`src/rtl/pipe_stage_reg.sv`:
```
// pipe_stage_reg: inter-stage pipeline register with stall/flush, tnew countdown and stall-timeout debug.
// Optional PIPE_STAGE_STAT_EN adds free-running bubble/stall event counters.
module pipe_stage_reg #(
  parameter int DATA_W        = 160,
  parameter int ADDR_W        = 5,
  parameter int TNEW_W        = 2,
  parameter int CNT_W         = 8,
  parameter int STALL_TIMEOUT = 16
) (
  input  logic              clk,
  input  logic              rst_n,
  input  logic              stall_i,
  input  logic              flush_i,
  input  logic              valid_i,
  input  logic              rf_we_i,
  input  logic [ADDR_W-1:0] waddr_i,
  input  logic [TNEW_W-1:0] tnew_i,
  input  logic [DATA_W-1:0] payload_i,
  output logic              valid_o,
  output logic              rf_we_o,
  output logic [ADDR_W-1:0] waddr_o,
  output logic [TNEW_W-1:0] tnew_o,
  output logic [DATA_W-1:0] payload_o,
  output logic [CNT_W-1:0]  hold_cnt_o,
  output logic              stall_timeout_o
`ifdef PIPE_STAGE_STAT_EN
  ,
  output logic [31:0]       bubble_cnt_o,
  output logic [31:0]       stall_cnt_o
`endif
);
  localparam logic [CNT_W-1:0] CNT_MAX = '1;
  localparam logic [CNT_W-1:0] TIMEOUT = CNT_W'(STALL_TIMEOUT);
  logic              hold;
  logic              bubble;
  logic [CNT_W-1:0]  hold_cnt_nxt;
  logic [TNEW_W-1:0] tnew_nxt;
  // flush wins over stall; an invalid load is indistinguishable from a flush
  always_comb begin
    hold         = !flush_i && stall_i;
    bubble       = flush_i || (!stall_i && !valid_i);
    hold_cnt_nxt = hold ? ((hold_cnt_o == CNT_MAX) ? hold_cnt_o : hold_cnt_o + CNT_W'(1)) : '0;
    tnew_nxt     = (tnew_i == '0) ? '0 : tnew_i - TNEW_W'(1);
  end
  always_ff @(posedge clk or negedge rst_n)
    if (!rst_n) begin
      valid_o         <= 1'b0;
      rf_we_o         <= 1'b0;
      waddr_o         <= '0;
      tnew_o          <= '0;
      payload_o       <= '0;
      hold_cnt_o      <= '0;
      stall_timeout_o <= 1'b0;
    end else begin
      hold_cnt_o      <= hold_cnt_nxt;
      stall_timeout_o <= hold_cnt_nxt >= TIMEOUT;
      if (bubble) begin
        valid_o   <= 1'b0;
        rf_we_o   <= 1'b0;
        waddr_o   <= '0;
        tnew_o    <= '0;
        payload_o <= '0;
      end else if (!hold) begin
        valid_o   <= 1'b1;
        rf_we_o   <= rf_we_i;
        waddr_o   <= waddr_i;
        tnew_o    <= tnew_nxt;
        payload_o <= payload_i;
      end
    end
`ifdef PIPE_STAGE_STAT_EN
  always_ff @(posedge clk or negedge rst_n)
    if (!rst_n) begin
      bubble_cnt_o <= '0;
      stall_cnt_o  <= '0;
    end else begin
      bubble_cnt_o <= bubble_cnt_o + 32'(bubble);
      stall_cnt_o  <= stall_cnt_o + 32'(hold);
    end
`endif
endmodule
```
`config.mk`:
```
export PLATFORM = asap7
export DESIGN_NAME = pipe_stage_reg
export DESIGN_NICKNAME = d
export VERILOG_FILES = /design/src/rtl/pipe_stage_reg.sv
export SDC_FILE = /design/constraint.sdc
export NUM_CORES = 1
export LEC_CHECK = 0
export BUFFER_PORTS_ARGS = -buffer_cell BUFx2_ASAP7_75t_R
export CELL_PAD_IN_SITES_DETAIL_PLACEMENT = 0
export CELL_PAD_IN_SITES_GLOBAL_PLACEMENT = 1
export CORE_AREA = 1 1 17.5 19.4
export CORNER = BC
export CTS_CLUSTER_SIZE = 28
export DETAILED_ROUTE_END_ITERATION = 6
export DIE_AREA = 0 0 18.5 20.4
export PLACE_DENSITY_LB_ADDON = 0.25
export SYNTH_ARGS = -nofsm -noshare
export SYNTH_HDL_FRONTEND = slang
export SYNTH_SLANG_ARGS = --single-unit
```
`constraint.sdc`:
```
# times in ps, capacitances in fF
create_clock -name clk -period 400 [get_ports clk]
set_input_delay 40 -clock clk [delete_from_list [all_inputs] [get_ports clk]]
set_output_delay 40 -clock clk [all_outputs]
set_load 3 [all_outputs]
```
==> impl_metrics.toml, run 1 <==
[synthesis]
ys_top_cells_by_area = "DFFASRHQNx1 (65%), AO32x1 (19%), INVx1 (7.6%), BUFx2 (3.0%), BUFx6f (1.7%)"
yosysTopAreaCellShare = 0.653
synth_area_sq_um = 103
yosys.area.top_type = "DFFASRHQNx1"
syn_area_per_cell_sq_um = 0.168
yosysUniqueCellTypes = 25
synth_ff_type = "DFFASRHQNx1"
synth-seq-cells = 178
async_reset_ff_frac = 1.00
netlist_instances = 614
ys_seq_area_frac = 0.653
yosys_warnings = 1

[sta]
hold_ws_ps = -6.13
finalHoldViolCount = 1
tightest_slew_ps = 330
rsz0062_at_grt = "no"
timing.setup.tns_ps = 0
fin_skew_ps = 3.93
max_freq_mhz = 4310
drv_slew = 17
post-route-period-util = 0.581
slew_headroom = -0.0298
finalWorstPathRequiredPeriod_ps = 232
layout_setup_ws_ps = 168
setup_viol = 0

[floorplanning]
die-area_sq_um = 377
rows = 67
die_w_um = 18.5
dieHeight_um = 20.4
initial_core_util = 0.347
ioPinCount = 351
fp.coreArea_sq_um = 298

[route]
drtIter0Drc = 373
firstDrtPassIters = 4
drt-wirelength-per-cell_um = 1.92
vias = 9993
drc = 0
vias_per_cell = 6.26
ant_nets = 0
wl_um = 3060

[place]
dpl_worst_slack_ps = 135
place.gp.congestion = 0.560
numPortBuffers = 350
place_area_sq_um = 136
dp_hpwl_um = 2010

[flow_run]
cap_violations = 0

[clock_tree]
cts_tree = "done"
cts_setup_buffers = 0
worstSkewPairLatency_ps = 63
cts_resized = 0
cts_buffers = 17
cts_buffer_depth = 2
path_clk_slew_ps = 13
numClockSinks = 178
postCtsHoldBufs = 254
h-tree-depth = 4
root_buffer = "BUFx4"

[cells_and_area]
area_growth_pct = 60.4
num-nets-final = 1623
multi_input_area_sq_um = 22.6
design_area_sq_um = 166
final-seq-area_sq_um = 67.5
drive_gt1_frac = 0.505
fillers = 1574
diodes = 0

[pwr]
power-per-cell-area_nw_per_um2 = 7540
ir_drop_v = 0.00377
p_leak_uw = 0.0733

[status]
outcome = "finished with violations"
violations = "hold timing, slew limit"

[setup_path]
cp_data_arrival_time_ps = 284
cp-start-kind = "input port"
r2r-start = "hold_cnt_o[1]"
cp-end-kind = "flop"
crit_start = "flush_i"
worstPathRequired_ps = 452
critPathKind = "input port to flop"
crit_path_max_fanout = 115

[global_routing]
grt_remaining_overflow = 0
grt_pass1_vias = 8862
grt_pass1_wl_um = 4620
grt_usage = 0.0951
grt_max_degree = 119

[min_path]
holdCritPathClass = "input port to asynchronous set/reset pin"
worst max-delay path, cell delays in order:
cell    delay (ps)
BUFx2           12
INVx3           22
BUFx6f          35
AO32x1          64
final cells by class:
| class | instances | area share |
|---|---|---|
| Inverter | 182 | 0.0483 |
| Multi-Input combinational cell | 197 | 0.137 |
| Tie cell | 178 | 0.0470 |
| Tap cell | 134 | 0.0236 |
| Timing Repair Buffer | 696 | 0.308 |
| Clock inverter | 8 | 0.00387 |
| Sequential cell | 178 | 0.407 |
| Clock buffer | 23 | 0.0252 |
cell usage after synthesis (2+ instances only):
library cell  instances
OA211x2               3
INVx1               180
OR4x1                 3
AO21x1                2
OAI21x1               3
BUFx2                42
OA21x2                2
NOR2x1                4
DFFASRHQNx1         178
AO32x1              168
AND3x1                2
OR3x1                 2
BUFx6f               12
OR2x2                 2
per-layer routing:
metal | share of wire | GRT usage | vias to the layer above | wire [um]
M2 | 0.33 | 0.211 | 5311 | 1000
M5 | 0.051 | 0.0328 | 0 | 157
M3 | 0.46 | 0.176 | 866 | 1400
M4 | 0.16 | 0.0520 | 177 | 498
M6 | 0 | 0 | 0 | 0
M7 | 0 | 0 | - | 0
M1 | - | - | 3639 | -
path summary, 6_finish.rpt:
| path | endpoint | slack [ps] | depth (start not counted) |
|---|---|---|---|
| min in group clk | tnew_o[1] | 6 | 3 |
| min | payload_o[20] | -6 | 2 |
| max in group asynchronous | payload_o[119] | 246 | 3 |
| max reg2reg | hold_cnt_o[4] | 240 | 3 |
| max | payload_o[74] | 168 | 4 |
| min reg2reg | tnew_o[1] | 48 | 2 |
placed cells by master (no fill, tap or decap), drive strengths merged, types with 2 or more instances in the layout:
master / count
OA211: 3
OR2: 2
AO21: 2
OR4: 3
BUF: 719
OAI21: 3
AND3: 3
OR3: 2
NOR2: 4
DFFASRHQN: 178
INV: 190
AO32: 168
TIEHI: 178
OA21: 2
sequential cells by signal, summed over array words and instances, names as in the netlist:
| signal | count |
|---|---|
| tnew_o | 2 |
| valid_o | 1 |
| payload_o | 160 |
| rf_we_o | 1 |
| hold_cnt_o | 8 |
| stall_timeout_o | 1 |
| waddr_o | 5 |
per-stage QoR:
step / util / std cells / power [uW]
5_1_grt: 0.556 / 1596 / 1290
3_5_place_dp: 0.457 / 1228 / 640
6_report: 0.556 / 1596 / 1250
3_3_place_gp: 0.457 / 1228 / 640
2_1_floorplan: - / 791 / 557
4_1_cts: 0.536 / 1513 / 1240
power by group:
part           leakage [uW]  switching (uW)  internal [uW]  total (uW)
clock network       0.00433             250            295         545
logic                0.0507             133            129         262
registers            0.0183            7.42            435         442
total                0.0733             391            858        1250
kinds of logic after synthesis:
group | after synthesis | synth area share
XOR/XNOR | 1 | 0.00155
AND/OR/NAND/NOR | 17 | 0.0162
buffers and inverters | 238 | 0.127
other | 1 | 0.000423
flip-flops | 178 | 0.653
AO/OA/AOI/OAI | 179 | 0.201
(Power assumes the default switching activity.)
==> inputs of run 2 (changes only) <==
==> constraint.sdc (replaced) <==
# times in ps, capacitances in fF
create_clock -name clk -period 240 [get_ports clk]
set_input_delay 24 -clock clk [delete_from_list [all_inputs] [get_ports clk]]
set_output_delay 24 -clock clk [all_outputs]
set_load 3 [all_outputs]
==> run 2 against run 1 <==
The flow finishes with violations (slew limit). Worst setup slack got worse by 150 ps. Power is 70% higher. Critical path depth is 1 higher. Worst hold slack improved by 11 ps. Die area is the same. Via count is 7.3% higher. Core utilization rose by 4.4 points. Sequential power grew 67%. Non-clock buffer count is 170 higher. Global-route usage rose by 0.14 points. Sequential share of layout area shrank 3.0 points. Cell count is 11% higher. Critical path type unchanged.
==> impl_metrics.toml, run 2 (same netlist as run 1, synthesis figures left out) <==
[status]
outcome = "finished with violations"
violations = "slew limit"

[setup_path]
critPathMostFrequentCell = "BUFx2"
rrSetupSlack_ps = 82
worst-path-buf-inv = 4
cp_slowest_cell = "AO32x1"
cp-end-kind = "flop"
r2r-start = "hold_cnt_o[0]"
critPathKind = "input port to flop"
path_delay_family = "compound AO/OA/AOI/OAI gates"
cp_data_arrival_time_ps = 275
ff2ff_path_depth = 3
r2r_end = "hold_cnt_o[4]"
max_stage_delay_ps = 69
crit_path_max_fanout = 168
crit_chain = "BUFx2 -> INVx3 -> BUFx24 -> AO32x1 -> BUFx2"
cp-start-kind = "input port"
worstPathRequired_ps = 294

[clock_tree]
cts_setup_buffers = 0
cts_buffer_depth = 2
cts_buffers = 17
h-tree-depth = 4
root_buffer = "BUFx4"
numClockSinks = 178
cts_tree = "done"
worstSkewPairLatency_ps = 63
path_clk_slew_ps = 13

[cells_and_area]
drive_gt1_frac = 0.557
area_growth_pct = 73.1
largest_reg_flops = 160
fillers = 1578
num-nets-final = 1793
final_common_cell = "BUFx2"
fin_cells = 1765
regMostFlops = "payload_o"
reg_top3 = "payload_o x160, hold_cnt_o x8, waddr_o x5"
layout_common_cells = "BUFx2 (858), INVx1 (180), DFFASRHQNx1 (178), TIEHIx1 (178), AO32x1 (168)"
multi_input_area_sq_um = 22.6
final-seq-area_sq_um = 67.5
diodes = 0

[sta]
rsz0062_at_grt = "no"
slew_headroom = -0.218
finalHoldViolCount = 0
max_freq_mhz = 4540
drv_slew = 69
fin_skew_ps = 3.94
post-route-period-util = 0.919
tightest_slew_ps = 390
setup_viol = 0
finalWorstPathRequiredPeriod_ps = 220
timing.setup.tns_ps = 0

[pwr]
p_leak_uw = 0.0843
ir_drop_v = 0.00636
power-per-cell-area_nw_per_um2 = 11900

[floorplanning]
dieHeight_um = 20.4
initial_core_util = 0.347
die-area_sq_um = 377
rows = 67
fp.coreArea_sq_um = 298
ioPinCount = 351
die_w_um = 18.5

[place]
place.gp.congestion = 0.568
numPortBuffers = 350
dp_hpwl_um = 2000
place_inst = 1228

[route]
drtIter0Drc = 391
vias_per_cell = 6.07
drt-wirelength-per-cell_um = 1.86
ant_nets = 0
firstDrtPassIters = 6
drc = 0
wl_um = 3290
vias = 10721

[global_routing]
grt_max_degree = 169
grt-busiest-layer = "M2"
grt_util_m2 = 0.212
grt_pass1_wl_um = 4650
grt_remaining_overflow = 0
m3_usage = 0.174
grt_usage = 0.0965
m4_usage = 0.0534
grt_pass1_vias = 8777

[flow_run]
cap_violations = 0

[min_path]
holdCritPathClass = "input port to asynchronous set/reset pin"
==> run 2: area by class of cell <==
class                      instances  area share
clock buffer                      22      0.0226
clock inverter                     8     0.00375
inverter                         182      0.0448
multi-input combinational        197       0.127
sequential                       178       0.377
tap                              134      0.0218
tie                              178      0.0435
timing repair buffer             866       0.360
==> run 2: through the flow <==
stage	total power, uW	instance area (sq um)	util	setup slack (ps)	hold WS [ps]
finish	2120	179	0.600	19.5	4.59
global route	2190	179	0.600	54.7	2.97
CTS	2050	160	0.538	58.5	-30.5
detailed placement	1070	137	0.460	55.5	29.2
global placement	1070	137	0.460	55.5	28.8
floorplan	929	111	-	97.5	7.10
==> run 2: worst max path at each step <==
stage,from,endpoint,slack (ps),cells past startpoint
global route,hold_cnt_o[6],hold_cnt_o[6],55,2
CTS,hold_cnt_o[6],hold_cnt_o[6],59,2
finish,flush_i,payload_o[75],20,5
detailed placement,stall_i,payload_o[41],55,5
global placement,stall_i,payload_o[64],55,5
floorplan,hold_cnt_o[0],hold_cnt_o[4],97,4
==> run 2: what timing repair did <==
action / 4_1_cts / 5_1_grt
gates resized for setup: 0 / 0
hold endpoints to repair: 186 / 85
hold buffers: 252 / 255
==> run 2: worst reg2reg max path, stage delays in order, from the launching register on <==
cell and delay [ps]:
DFFASRHQNx1 48, OR4x1 52, XNOR2x2 30, OA21x2 15
==> run 2: routing by layer <==
| metal | vias up | routed length, um |
|---|---|---|
| M7 | - | 3 |
| M6 | 2 | 0 |
| M5 | 4 | 169 |
| M4 | 186 | 519 |
| M3 | 925 | 1540 |
| M2 | 5626 | 1060 |
| M1 | 3978 | - |
==> run 2: report_power, final <==
part,internal [uW],switching [uW]
logic,251,236
clock network,478,422
registers,724,12.4
total,1450,671
